### src/rtl/eth_frame_serializer.sv
// Flattens one Ethernet header plus its payload stream into a single AXI-Stream byte frame,
// optionally zero-padding short payloads up to MIN_PAYLOAD bytes.
module eth_frame_serializer #(
    parameter bit          PAD_ENABLE  = 1'b1,
    parameter int unsigned MIN_PAYLOAD = 46
) (
    input  logic        clk,
    input  logic        rst,
    input  logic        s_eth_hdr_valid,
    output logic        s_eth_hdr_ready,
    input  logic [47:0] s_eth_dest_mac,
    input  logic [47:0] s_eth_src_mac,
    input  logic [15:0] s_eth_type,
    input  logic [7:0]  s_eth_payload_axis_tdata,
    input  logic        s_eth_payload_axis_tvalid,
    output logic        s_eth_payload_axis_tready,
    input  logic        s_eth_payload_axis_tlast,
    input  logic        s_eth_payload_axis_tuser,
    output logic [7:0]  m_axis_tdata,
    output logic        m_axis_tvalid,
    input  logic        m_axis_tready,
    output logic        m_axis_tlast,
    output logic        m_axis_tuser,
    output logic        busy
);

    localparam int unsigned HDR_W     = 112;
    localparam int unsigned HCNT_W    = 4;
    localparam int unsigned PCNT_W    = 8;
    localparam logic [HCNT_W-1:0] HDR_LAST  = HCNT_W'(13);
    localparam logic [PCNT_W:0]   MIN_P     = (PCNT_W+1)'(MIN_PAYLOAD);

    typedef enum logic [1:0] {IDLE, HEADER, PAYLOAD, PAD} state_t;

    state_t              state, state_nxt;
    logic [HDR_W-1:0]    hdr_sr, hdr_sr_nxt;
    logic [HCNT_W-1:0]   hdr_cnt, hdr_cnt_nxt;
    logic [PCNT_W-1:0]   pay_cnt, pay_cnt_nxt, pay_cnt_sat;
    logic [PCNT_W:0]     pay_cnt_inc;
    logic                tuser_lat, tuser_lat_nxt;
    logic [7:0]          tdata_nxt;
    logic                tvalid_nxt, tlast_nxt, tuser_nxt;
    logic                load_en;

    assign load_en                   = !m_axis_tvalid || m_axis_tready;
    assign s_eth_hdr_ready           = (state == IDLE);
    assign busy                      = (state != IDLE);
    assign s_eth_payload_axis_tready = (state == PAYLOAD) && load_en;
    assign pay_cnt_inc               = {1'b0, pay_cnt} + (PCNT_W+1)'(1);
    assign pay_cnt_sat               = (pay_cnt == '1) ? pay_cnt : pay_cnt_inc[PCNT_W-1:0];

    // Next-state and next output-register contents
    always_comb begin
        state_nxt     = state;
        hdr_sr_nxt    = hdr_sr;
        hdr_cnt_nxt   = hdr_cnt;
        pay_cnt_nxt   = pay_cnt;
        tuser_lat_nxt = tuser_lat;
        tdata_nxt     = m_axis_tdata;
        tvalid_nxt    = m_axis_tvalid && !m_axis_tready;
        tlast_nxt     = m_axis_tlast;
        tuser_nxt     = m_axis_tuser;

        case (state)
            IDLE: begin
                if (s_eth_hdr_valid) begin
                    hdr_sr_nxt  = {s_eth_dest_mac, s_eth_src_mac, s_eth_type};
                    hdr_cnt_nxt = '0;
                    pay_cnt_nxt = '0;
                    state_nxt   = HEADER;
                end
            end
            HEADER: begin
                if (load_en) begin
                    tdata_nxt   = hdr_sr[HDR_W-1 -: 8];
                    tvalid_nxt  = 1'b1;
                    tlast_nxt   = 1'b0;
                    tuser_nxt   = 1'b0;
                    hdr_sr_nxt  = {hdr_sr[HDR_W-9:0], 8'h00};
                    hdr_cnt_nxt = hdr_cnt + HCNT_W'(1);
                    if (hdr_cnt == HDR_LAST) begin
                        state_nxt = PAYLOAD;
                    end
                end
            end
            PAYLOAD: begin
                if (load_en && s_eth_payload_axis_tvalid) begin
                    tdata_nxt   = s_eth_payload_axis_tdata;
                    tvalid_nxt  = 1'b1;
                    tlast_nxt   = 1'b0;
                    tuser_nxt   = 1'b0;
                    pay_cnt_nxt = pay_cnt_sat;
                    if (s_eth_payload_axis_tlast) begin
                        // Short frames finish through PAD, carrying the error flag to the final pad byte
                        if (PAD_ENABLE && (pay_cnt_inc < MIN_P)) begin
                            tuser_lat_nxt = s_eth_payload_axis_tuser;
                            state_nxt     = PAD;
                        end else begin
                            tlast_nxt = 1'b1;
                            tuser_nxt = s_eth_payload_axis_tuser;
                            state_nxt = IDLE;
                        end
                    end
                end
            end
            PAD: begin
                if (load_en) begin
                    tdata_nxt   = 8'h00;
                    tvalid_nxt  = 1'b1;
                    tlast_nxt   = 1'b0;
                    tuser_nxt   = 1'b0;
                    pay_cnt_nxt = pay_cnt_sat;
                    if (pay_cnt_inc == MIN_P) begin
                        tlast_nxt = 1'b1;
                        tuser_nxt = tuser_lat;
                        state_nxt = IDLE;
                    end
                end
            end
            default: state_nxt = IDLE;
        endcase
    end

    always_ff @(posedge clk or posedge rst) begin
        if (rst) begin
            state         <= IDLE;
            hdr_sr        <= '0;
            hdr_cnt       <= '0;
            pay_cnt       <= '0;
            tuser_lat     <= 1'b0;
            m_axis_tdata  <= '0;
            m_axis_tvalid <= 1'b0;
            m_axis_tlast  <= 1'b0;
            m_axis_tuser  <= 1'b0;
        end else begin
            state         <= state_nxt;
            hdr_sr        <= hdr_sr_nxt;
            hdr_cnt       <= hdr_cnt_nxt;
            pay_cnt       <= pay_cnt_nxt;
            tuser_lat     <= tuser_lat_nxt;
            m_axis_tdata  <= tdata_nxt;
            m_axis_tvalid <= tvalid_nxt;
            m_axis_tlast  <= tlast_nxt;
            m_axis_tuser  <= tuser_nxt;
        end
    end

endmodule

### config.mk
export PLATFORM = asap7
export DESIGN_NAME = eth_frame_serializer
export DESIGN_NICKNAME = d
export VERILOG_FILES = /design/src/rtl/eth_frame_serializer.sv
export SDC_FILE = /design/constraint.sdc
export NUM_CORES = 1
export LEC_CHECK = 0
export BUFFER_PORTS_ARGS = -buffer_cell BUFx2_ASAP7_75t_R
export CAP_MARGIN = 10
export CORE_MARGIN = 1
export CORE_UTILIZATION = 35
export CORNER = WC
export DETAILED_ROUTE_END_ITERATION = 10
export HOLD_SLACK_MARGIN = 2.0
export PLACE_DENSITY = 0.69
export SLEW_MARGIN = 20
export SYNTH_ARGS = -nofsm -noshare
export SYNTH_HDL_FRONTEND = slang
export SYNTH_SLANG_ARGS = --single-unit
export TNS_END_PERCENT = 5
### constraint.sdc
# times in ps, capacitances in fF
create_clock -name clk -period 710 [get_ports clk]
set_clock_uncertainty 5 [all_clocks]
set_input_delay 35.5 -clock clk [delete_from_list [all_inputs] [get_ports clk]]
set_output_delay 35.5 -clock clk [all_outputs]
set_load 5 [all_outputs]
### asap7_excerpts/config.mk
# From asap7/config.mk (excerpt)
# A value set with ?= is a default, which the design's own settings replace.
export DONT_USE_CELLS          = *x1p*_ASAP7* *xp*_ASAP7*
export DONT_USE_CELLS          += SDF* ICG*
export IO_PLACER_H             ?= M4
export IO_PLACER_V             ?= M5
export PLACE_DENSITY ?= 0.60
export MIN_ROUTING_LAYER       ?= M2
export MIN_CLK_ROUTING_LAYER   ?= M4
export MAX_ROUTING_LAYER       ?= M7
### asap7_excerpts/tech.lef
# From asap7/lef/asap7_tech_1x_201209.lef (excerpt)
LAYER M1
  TYPE ROUTING ;
  DIRECTION VERTICAL ;
  PITCH 0.036 ;
  WIDTH 0.018 ;
END M1
LAYER M2
  TYPE ROUTING ;
  DIRECTION HORIZONTAL ;
  WIDTH 0.018 ;
  PITCH 0.045 0.036 ;
END M2
LAYER M3
  TYPE ROUTING ;
  DIRECTION VERTICAL ;
  PITCH 0.036 ;
  WIDTH 0.018 ;
END M3
LAYER M4
  TYPE ROUTING ;
  DIRECTION HORIZONTAL ;
  PITCH 0.048 ;
  WIDTH 0.024 ;
END M4
LAYER M5
  TYPE ROUTING ;
  DIRECTION VERTICAL ;
  PITCH 0.048 ;
  WIDTH 0.024 ;
END M5
LAYER M6
  TYPE ROUTING ;
  DIRECTION HORIZONTAL ;
  PITCH 0.064 ;
  WIDTH 0.032 ;
END M6
LAYER M7
  TYPE ROUTING ;
  DIRECTION VERTICAL ;
  PITCH 0.064 ;
  WIDTH 0.032 ;
  TYPE ROUTING ;
  DIRECTION VERTICAL ;
END M7
# From asap7/lef/asap7sc7p5t_28_R_1x_220121a.lef (excerpt)
SITE asap7sc7p5t
  CLASS CORE ;
  SIZE 0.054 BY 0.270 ;
END asap7sc7p5t
### asap7_excerpts/setRC.tcl
# From asap7/setRC.tcl (excerpt)
# Resistance in kohm and capacitance in fF, per um of wire. Final timing uses extracted values instead.
set_layer_rc -layer M2 -resistance 4.62311E-02 -capacitance 1.84542E-01
set_layer_rc -layer M3 -resistance 3.63251E-02 -capacitance 1.53955E-01
set_layer_rc -layer M4 -resistance 2.03083E-02 -capacitance 1.89434E-01
set_layer_rc -layer M5 -resistance 1.93005E-02 -capacitance 1.71593E-01
set_layer_rc -layer M6 -resistance 1.18619E-02 -capacitance 1.76146E-01
set_layer_rc -layer M7 -resistance 1.25311E-02 -capacitance 1.47030E-01
set_wire_rc -signal -resistance 3.23151E-02 -capacitance 1.73323E-01
set_wire_rc -clock -resistance 5.13971E-02 -capacitance 1.44549E-01
### asap7_excerpts/cells.lib
/* Excerpt of the cell library that the flow read, with its values unchanged. Cells: for some kinds
   of gate, the type with the most total area after synthesis of run 1. It also covers part of the
   worst setup path after synthesis of run 1. Some of that path's arcs have their delay table, with
   only the index points near the path's slews and loads. Of an arc's conditions, only those that
   set its delay on the path are kept. Units and nominal conditions, the same in each file, are
   given once. Other cells, attributes and tables are omitted. */
/* asap7/lib/NLDM/asap7sc7p5t_AO_RVT_SS_nldm_211120.lib.gz */
library (asap7sc7p5t_AO_RVT_SS_nldm_211120) {
  delay_model : table_lookup;
  capacitive_load_unit (1,ff);
  leakage_power_unit : "1pW";
  time_unit : "1ps";
  voltage_unit : "1V";
  nom_temperature : 100;
  nom_voltage : 0.63;
  operating_conditions (PVT_0P63V_100C) {
    process : 1;
    temperature : 100;
    voltage : 0.63;
  }
  cell (AOI21x1_ASAP7_75t_R) {
    area : 0.11664;
    leakage_power () {
      value : 1808.77;
    }
    pin (Y) {
      direction : output;
      function : "(!A1 * !B) + (!A2 * !B)";
    }
    pin (A1) {
      direction : input;
      capacitance : 1.02945;
    }
    pin (A2) {
      direction : input;
      capacitance : 0.885352;
    }
    pin (B) {
      direction : input;
      capacitance : 1.06635;
    }
  }
}
/* asap7/lib/NLDM/asap7sc7p5t_INVBUF_RVT_SS_nldm_220122.lib.gz */
library (asap7sc7p5t_INVBUF_RVT_SS_nldm_211120) {
  lu_table_template (delay_template_7x7_x1) {
    variable_1 : input_net_transition;
    variable_2 : total_output_net_capacitance;
  }
  cell (BUFx2_ASAP7_75t_R) {
    area : 0.0729;
    pin (Y) {
      direction : output;
      function : "A";
      timing () {
        related_pin : "A";
        timing_sense : positive_unate;
        timing_type : combinational;
        cell_fall (delay_template_7x7_x1) {
          index_1 ("5, 10, 20, 40");
          index_2 ("1.44, 2.88, 5.76");
          values ( \
            "27.6902, 32.3373, 40.2369", \
            "29.3422, 33.9744, 41.8852", \
            "32.9584, 37.607, 45.5072", \
            "39.9892, 44.6455, 52.5143" \
          );
        }
      }
    }
    pin (A) {
      direction : input;
      capacitance : 0.5065;
    }
  }
}
/* asap7/lib/NLDM/asap7sc7p5t_OA_RVT_SS_nldm_211120.lib.gz */
library (asap7sc7p5t_OA_RVT_SS_nldm_211120) {
  lu_table_template (delay_template_7x7_x1) {
    variable_1 : input_net_transition;
    variable_2 : total_output_net_capacitance;
  }
  cell (OA211x2_ASAP7_75t_R) {
    area : 0.11664;
    leakage_power () {
      value : 2244.72;
    }
    pin (Y) {
      direction : output;
      function : "(A1 * B * C) + (A2 * B * C)";
      timing () {
        related_pin : "B";
        timing_sense : positive_unate;
        timing_type : combinational;
        when : "(A1 * A2 * C)";
        cell_fall (delay_template_7x7_x1) {
          index_1 ("20, 40, 80");
          index_2 ("1.44, 2.88");
          values ( \
            "57.5715, 63.7942", \
            "64.5959, 70.8144", \
            "79.7972, 85.8514" \
          );
        }
      }
    }
    pin (A1) {
      direction : input;
      capacitance : 0.452518;
    }
    pin (A2) {
      direction : input;
      capacitance : 0.481403;
    }
    pin (B) {
      direction : input;
      capacitance : 0.364942;
    }
    pin (C) {
      direction : input;
      capacitance : 0.375156;
    }
  }
}
/* asap7/lib/NLDM/asap7sc7p5t_SEQ_RVT_SS_nldm_220123.lib */
library (asap7sc7p5t_SEQ_RVT_SS_nldm_220123) {
  cell (DFFASRHQNx1_ASAP7_75t_R) {
    area : 0.37908;
    leakage_power () {
      value : 4004.39;
    }
    pin (QN) {
      direction : output;
      function : "IQN";
    }
    pin (CLK) {
      direction : input;
      capacitance : 0.433982;
    }
    pin (D) {
      direction : input;
      capacitance : 0.527811;
    }
    pin (RESETN) {
      direction : input;
      capacitance : 0.704025;
    }
    pin (SETN) {
      direction : input;
      capacitance : 1.02641;
    }
    ff (IQN,IQNN) {
      clear : "!SETN";
      clocked_on : "CLK";
      next_state : "!D";
      preset : "!RESETN";
    }
  }
}
/* asap7/lib/NLDM/asap7sc7p5t_SIMPLE_RVT_SS_nldm_211120.lib.gz */
library (asap7sc7p5t_SIMPLE_RVT_SS_nldm_211120) {
  lu_table_template (delay_template_7x7_x1) {
    variable_1 : input_net_transition;
    variable_2 : total_output_net_capacitance;
  }
  cell (AND3x1_ASAP7_75t_R) {
    area : 0.08748;
    pin (Y) {
      direction : output;
      function : "(A * B * C)";
      timing () {
        related_pin : "C";
        timing_sense : positive_unate;
        timing_type : combinational;
        cell_fall (delay_template_7x7_x1) {
          index_1 ("10, 20, 40, 80");
          index_2 ("1.44, 2.88, 5.76");
          values ( \
            "27.985, 35.3525, 49.5007", \
            "31.6213, 39.0076, 53.1707", \
            "38.1808, 45.5834, 59.8117", \
            "47.39, 55.0023, 69.3299" \
          );
        }
      }
    }
    pin (A) {
      direction : input;
      capacitance : 0.548668;
    }
    pin (B) {
      direction : input;
      capacitance : 0.511133;
    }
    pin (C) {
      direction : input;
      capacitance : 0.510343;
    }
  }
  cell (NAND2x1_ASAP7_75t_R) {
    area : 0.08748;
    leakage_power () {
      value : 1019.9;
    }
    pin (Y) {
      direction : output;
      function : "(!A) + (!B)";
    }
    pin (A) {
      direction : input;
      capacitance : 0.924899;
    }
    pin (B) {
      direction : input;
      capacitance : 0.924444;
    }
  }
  cell (OR2x2_ASAP7_75t_R) {
    area : 0.08748;
    pin (Y) {
      direction : output;
      function : "(A) + (B)";
      timing () {
        related_pin : "B";
        timing_sense : positive_unate;
        timing_type : combinational;
        cell_fall (delay_template_7x7_x1) {
          index_1 ("40, 80, 160");
          index_2 ("1.44, 2.88, 5.76");
          values ( \
            "45.0362, 50.2291, 58.7949", \
            "54.9314, 60.3567, 69.2034", \
            "68.0099, 73.7412, 82.8681" \
          );
        }
      }
    }
    pin (A) {
      direction : input;
      capacitance : 0.473034;
    }
    pin (B) {
      direction : input;
      capacitance : 0.486821;
    }
  }
}
======== Cells and area after synthesis of run 1, for the excerpt's cell types ========
instances and area
  cell                           number  total area (um2)
  DFFASRHQNx1                    138     52.313
  OA211x2                        68      7.932
  AOI21x1                        67      7.815
  NAND2x1                        70      6.124
  BUFx2                          58      4.228
  AND3x1                         9       0.787
  OR2x2                          4       0.350
  types not in the excerpt (30)  259     23.270
  all cells                      673     102.818

======== Slew, load and delay along the worst setup path after synthesis of run 1 ========
OpenSTA, ideal clock, no wires.
launch
  path type ............................... register -> register
  launch clock arrival .................... 0.0 ps
arcs
  cell         pins     transitions  slew at the input (ps)  fanout  load (fF)  cell delay (ps)  output arrival (ps)
  DFFASRHQNx1  CLK->QN  rise->fall   0.0                     3       2.47       98.0             98.0
  OR2x6        A->Y     fall->fall   55.7                    7       3.70       54.4             152.4
  AND3x1       C->Y     fall->fall   20.4                    7       3.88       44.1             196.5
  OR2x2        B->Y     fall->fall   43.9                    2       1.01       44.5             240.9
  BUFx2        A->Y     fall->fall   16.0                    10      4.48       40.5             281.5
  BUFx2        A->Y     fall->fall   29.4                    10      3.60       42.9             324.3
  OA211x2      B->Y     fall->fall   25.4                    1       1.06       57.8             382.2
  AOI21x1      B->Y     fall->rise   22.6                    1       0.53       18.8             401.0
at the end point
  arrival time ............................ 401.0 ps
  required time ........................... 667.2 ps
  setup slack ............................. 266.2 ps

==> results of run 1 <==
[cell type report]
type	count	area (um^2)	share of cell area [%]
multi-input combinational	390	41.7	28.9
timing repair buffer	418	31.3	21.6
tie	138	6.04	4.17
clock buffer	19	3.72	2.57
clock inverter	13	2.19	1.51
tap	126	3.67	2.54
sequential	138	52.3	36.2
inverter	80	3.65	2.52
[kinds of logic (layout without fill, tap and decap cells)]
logic type             Yosys count  in the layout  share of synthesized area, %
AND/OR/NAND/NOR                141            141                          12.5
flip-flops                     138            138                          50.9
other                            1            138                        0.0425
AO/OA/AOI/OAI                  248            248                          27.9
XOR/XNOR                         1              1                         0.156
buffers and inverters          144            530                          8.49
[per-layer routing]
layer / global-route usage (%) / wire (um)
M2: 18.2 / 882
M4: 2.08 / 213
M6: 0 / 0
M3: 15.6 / 1220
M5: 2.60 / 97
M7: 0 / 0
[cells in the final DEF, fill, tap and decap left out, types with 5 or more instances in the layout]
cell type and instances:
AND2x2 6, AND3x1 9, AND4x1 5, AND4x2 5, AO21x1 37, AO221x1 17
AO32x1 40, AOI21x1 67, BUFx10 16, BUFx2 411, DFFASRHQNx1 138, INVx1 78
NAND2x1 70, NOR2x1 23, OA211x2 68, OA21x2 12, OR3x1 12, TIEHIx1 138
[critical path, cell delays in order (launching register included)]
cell	delay [ps]
DFFASRHQNx1	185
AND3x1	133
NOR2x1	51
BUFx5	89
AO32x1	84
BUFx2	32
[path summary, 6_finish.rpt]
check / start / slack, ps / end
setup / recovery: state[1]$_DFFE_PP0P_ / 74 / hdr_sr[4]$_DFFE_PP0P_
hold / removal: rst / 2 / m_axis_tdata[6]$_DFFE_PP0P_
setup reg to reg: state[1]$_DFFE_PP0P_ / 74 / hdr_sr[4]$_DFFE_PP0P_
hold reg to reg: hdr_sr[67]$_DFFE_PP0P_ / 77 / hdr_sr[67]$_DFFE_PP0P_
max in group asynchronous: rst / 470 / hdr_sr[52]$_DFFE_PP0P_
min in group clk: s_eth_src_mac[5] / 15 / hdr_sr[21]$_DFFE_PP0P_
[state kept, by name (all words and copies together) (netlist names)]
register / cells
hdr_sr: 112
tuser_lat: 1
state: 2
m_axis_tlast: 1
hdr_cnt: 4
m_axis_tuser: 1
pay_cnt: 8
m_axis_tdata: 8
m_axis_tvalid: 1
[timing repair]
item | CTS | global route
hold buffers | 212 | 55
hold endpoints to repair | 180 | 28
endpoints found under the setup margin | 0 | 0
[power groups by stage]
stage / clock network (mW) / logic (mW) / registers (mW)
finish: 0.176 / 0.480 / 0.377
CTS: 0.178 / 0.464 / 0.377
global route: 0.185 / 0.506 / 0.382
detailed placement: 0 / 0.436 / 0.380
floorplan: 0 / 0.413 / 0.363
global placement: 0 / 0.431 / 0.379
==> impl_metrics.json, run 1 <==
{
  "combPwrFrac_pct": 46.5,
  "run_status": "completed",
  "wl_per_cell_um": 1.82,
  "timing.slew.headroom_pct": 22.7,
  "critPathRequiredTime_ps": 821,
  "postCtsSetupBuffers": 0,
  "start_util_pct": 35.4,
  "design.portCount": 141,
  "finalWirelength_mm": 2.41,
  "num_rows": 63,
  "synth_top_area_cell": "DFFASRHQNx1",
  "power.switching_mw": 0.397,
  "clk_pin_slew_worst_paths_ps": 25,
  "dpl_cell_area_um2": 118,
  "async_flop_share_pct": 100,
  "hp-class": "input port to async pin",
  "core_um2": 290,
  "critical_path_class": "flip-flop to flip-flop",
  "vias": 8582,
  "netlist-cell-type-count": 37,
  "numCtsBuffers": 17,
  "grt_util_all_layers_pct": 7.86,
  "setup_viol": 0,
  "clock-sinks": 138,
  "maxSlewViolCount": 0,
  "grt_max_degree": 104,
  "layout_setup_ws_ps": 73.7,
  "max-vdd-ir-drop_mv": 2.90,
  "yosysMostFrequentCell": "DFFASRHQNx1",
  "drtAntennaViolNets": 0,
  "place_ws_ps": 137,
  "final_cell_count_no_fill": 1322,
  "seq_area_frac_synth_pct": 50.9,
  "drc": 0,
  "pwr-share-clk_pct": 17.1,
  "grt_pass1_vias": 7969,
  "die_y_um": 19.1,
  "period_minus_slack_ps": 636,
  "synth_top_cells_by_count": "138 x DFFASRHQNx1, 79 x INVx1, 70 x NAND2x1, 68 x OA211x2, 67 x AOI21x1",
  "synth_area_per_cell_um2": 0.153,
  "yosys_warnings": 1,
  "finalCritPeriodShare_pct": 89.6,
  "pwr-share-seq_pct": 36.5,
  "io_buffers": 140,
  "netlist.area_leader.share_pct": 50.9,
  "drtPass1Iterations": 4,
  "cts_tree": "built",
  "whs_ps": 2.03,
  "fin_area_um2": 145,
  "grt_pass1_wl_mm": 3.78,
  "viasPerCell": 6.49,
  "worstPathArrival_ps": 747,
  "dieArea_um2": 366,
  "p_int_mw": 0.634,
  "syn_area_um2": 103,
  "critical_path.max_fanout": 71,
  "fmax_mhz": 1570,
  "synth_ff_type": "DFFASRHQNx1",
  "grt_setup_unrepaired": "false",
  "cts_root_buf": "BUFx4",
  "dpl.hpwl_mm": 1.49,
  "clock_latency_ps": 127,
  "drv_cap": 0,
  "ys_seq_elements": 138,
  "tns_ps": 0,
  "synthCells": 673,
  "n_antenna_cell": 0,
  "htree_num_levels": 4,
  "grt_overflow_total": 0,
  "ctsResizeCount": 0,
  "drive_gt1_share_pct": 46.5,
  "crit_path_end_kind": "flip-flop",
  "hold_viol_final": 0,
  "critPathLaunchType": "flip-flop",
  "gp_congestion": 0.557,
  "die_width_um": 19.1,
  "swShare_pct": 38.5,
  "dp_cells": 1021,
  "p_total_mw": 1.03,
  "synth_area_leaders": "DFFASRHQNx1 51%, OA211x2 7.7%, AOI21x1 7.6%",
  "drtIter0Drc": 385,
  "worst_slew_pin_slew_ps": 247,
  "worst_r2r_path_depth": 5,
  "clk_path_buf_depth": 2,
  "p_per_area_nw_per_um2": 7140,
  "fillCellCount": 1320,
  "area_growth_pct": 40.6,
  "fin_util_pct": 49.8,
  "num-nets-final": 1310,
  "p_leak_nw": 1340
}
Power figures use the tool's default switching activity.
==> run 2, diff against run 1 <==
--- a/config.mk
+++ b/config.mk
@@ -11,8 +11,7 @@
 export CORE_UTILIZATION = 35
 export CORNER = WC
 export DETAILED_ROUTE_END_ITERATION = 10
-export HOLD_SLACK_MARGIN = 2.0
-export PLACE_DENSITY = 0.69
+export PLACE_DENSITY = 0.67
 export SLEW_MARGIN = 20
 export SYNTH_ARGS = -nofsm -noshare
 export SYNTH_HDL_FRONTEND = slang
==> constraint.sdc (replaced) <==
# times in ps, capacitances in fF
create_clock -name clk -period 630 [get_ports clk]
set_clock_uncertainty 5 [all_clocks]
set_input_delay 31.5 -clock clk [delete_from_list [all_inputs] [get_ports clk]]
set_output_delay 31.5 -clock clk [all_outputs]
set_load 5 [all_outputs]
==> impl_metrics.json, run 2 (same netlist as run 1, synthesis figures left out) <==
{
  "crit_path_end_kind": "output pin",
  "finalCritPeriodShare_pct": 90.0,
  "core_um2": 290,
  "final_common_cell": "BUFx2",
  "period_minus_slack_ps": 567,
  "grt_pass1_vias": 7950,
  "hold_viol_final": 0,
  "design.portCount": 141,
  "grt_max_degree": 91,
  "whs_ps": 9.47,
  "grt_pass1_wl_mm": 3.85,
  "start_util_pct": 35.4,
  "grt_busiest_layer": "M2",
  "vias": 8673,
  "cts_tree": "built",
  "finalWirelength_mm": 2.46,
  "clk_pin_slew_worst_paths_ps": 25,
  "r2r_end": "hdr_sr[41]$_DFFE_PP0P_",
  "clk_path_buf_depth": 2,
  "layout_common_cells": "417 x BUFx2, 138 x DFFASRHQNx1, 138 x TIEHIx1",
  "num_rows": 63,
  "viasPerCell": 6.51,
  "r2r_start": "state[0]$_DFFE_PP0P_",
  "reg.largest.list": "hdr_sr (112), m_axis_tdata (8), pay_cnt (8)",
  "drtAntennaViolNets": 0,
  "area_growth_pct": 41.5,
  "wl_per_cell_um": 1.85,
  "clock-sinks": 138,
  "rrSetupSlack_ps": 98,
  "critPathLaunchType": "flip-flop",
  "num-nets-final": 1321,
  "tns_ps": 0,
  "drv_cap": 0,
  "n_antenna_cell": 0,
  "gp_congestion": 0.547,
  "max-vdd-ir-drop_mv": 3.38,
  "postCtsSetupBuffers": 0,
  "dpl.hpwl_mm": 1.56,
  "cts_root_buf": "BUFx4",
  "drtIter0Drc": 318,
  "numCtsBuffers": 17,
  "holdCritStartpoint": "s_eth_src_mac[10]",
  "largest_reg_flops": 112,
  "grtUsagem4_pct": 2.07,
  "drtPass1Iterations": 4,
  "p_per_area_nw_per_um2": 8030,
  "io_buffers": 140,
  "die_y_um": 19.1,
  "grt_overflow_total": 0,
  "critical_path_class": "flip-flop to output pin",
  "worstHoldPathCells": 5,
  "worst_slew_pin_slew_ps": 199,
  "regArea_um2": 52.3,
  "dieArea_um2": 366,
  "largest_register": "hdr_sr",
  "multi_input_area_um2": 41.8,
  "p_leak_nw": 1370,
  "grt_use_m3_pct": 16.5,
  "critical_path.max_fanout": 41,
  "grt_util_all_layers_pct": 8.09,
  "maxSlewViolCount": 0,
  "die_width_um": 19.1,
  "hold_end": "hdr_sr[26]$_DFFE_PP0P_",
  "drc": 0,
  "worst_r2r_path_depth": 7,
  "worstPathArrival_ps": 530,
  "grt_setup_unrepaired": "false",
  "critPathRequiredTime_ps": 594,
  "setup_viol": 0,
  "drive_gt1_share_pct": 47.0,
  "fmax_mhz": 1760,
  "timing.slew.headroom_pct": 37.8,
  "fillCellCount": 1328,
  "hp-class": "input port to flip-flop",
  "htree_num_levels": 4,
  "clock_latency_ps": 127,
  "run_status": "completed",
  "grt_use_m2_pct": 18.2
}
==> run 2: worst max-delay path by stage <==
stage,slack (ps),endpoint,startpoint,cells past startpoint
2_1_floorplan,186,hdr_sr[47]$_DFFE_PP0P_,m_axis_tvalid$_DFF_PP0_,7
3_3_place_gp,112,hdr_sr[50]$_DFFE_PP0P_,state[0]$_DFFE_PP0P_,6
3_5_place_dp,106,hdr_sr[47]$_DFFE_PP0P_,state[0]$_DFFE_PP0P_,6
4_1_cts,11,busy,state[1]$_DFFE_PP0P_,4
5_1_grt,35,busy,state[1]$_DFFE_PP0P_,4
6_report,63,busy,state[1]$_DFFE_PP0P_,4
==> run 2: repair_timing <==
item / 4_1_cts / 5_1_grt
hold buffers: 214 / 55
endpoints found under the hold margin: 212 / 39
gates resized for setup: 0 / 1
setup endpoints to repair: 0 / 2
==> run 2: final cells by class <==
class                      count  share of cell area, %
tap                          126                   2.53
inverter                      80                   2.53
multi-input combinational    390                   28.7
timing repair buffer         429                   22.5
sequential                   138                   36.0
clock inverter                11                  0.852
tie                          138                   4.15
clock buffer                  21                   2.77
==> run 2: layer usage <==
metal  up-vias  wire length [um]
M1        3280                 -
M2        4718               879
M3         584              1260
M4          91               233
M5           0                88
M6           0                 0
M7           -                 0
==> run 2: worst max-delay path: stages (launching register included) <==
cell         delay [ps]
DFFASRHQNx1         153
BUFx2                94
AND2x4               76
INVx1                25
BUFx2                46
==> run 2: stage by stage <==
step / cell area [um^2] / power, mW / cells / util [%] / setup slack, ps
5_1_grt: 145 / 1.21 / 1333 / 50.1 / 35.0
4_1_cts: 140 / 1.15 / 1274 / 48.2 / 10.9
3_3_place_gp: 119 / 0.918 / 1028 / 41.1 / 112
2_1_floorplan: 109 / 0.873 / 810 / - / 186
3_5_place_dp: 119 / 0.924 / 1028 / 41.1 / 106
6_report: 145 / 1.17 / 1333 / 50.1 / 63.2
==> run 2: where the power goes <==
part / switching [mW] / leakage [nW] / total, mW / internal (mW)
clock: 0.0878 / 99.4 / 0.199 / 0.111
sequential: 0.0689 / 337 / 0.422 / 0.353
combinational: 0.290 / 930 / 0.548 / 0.257
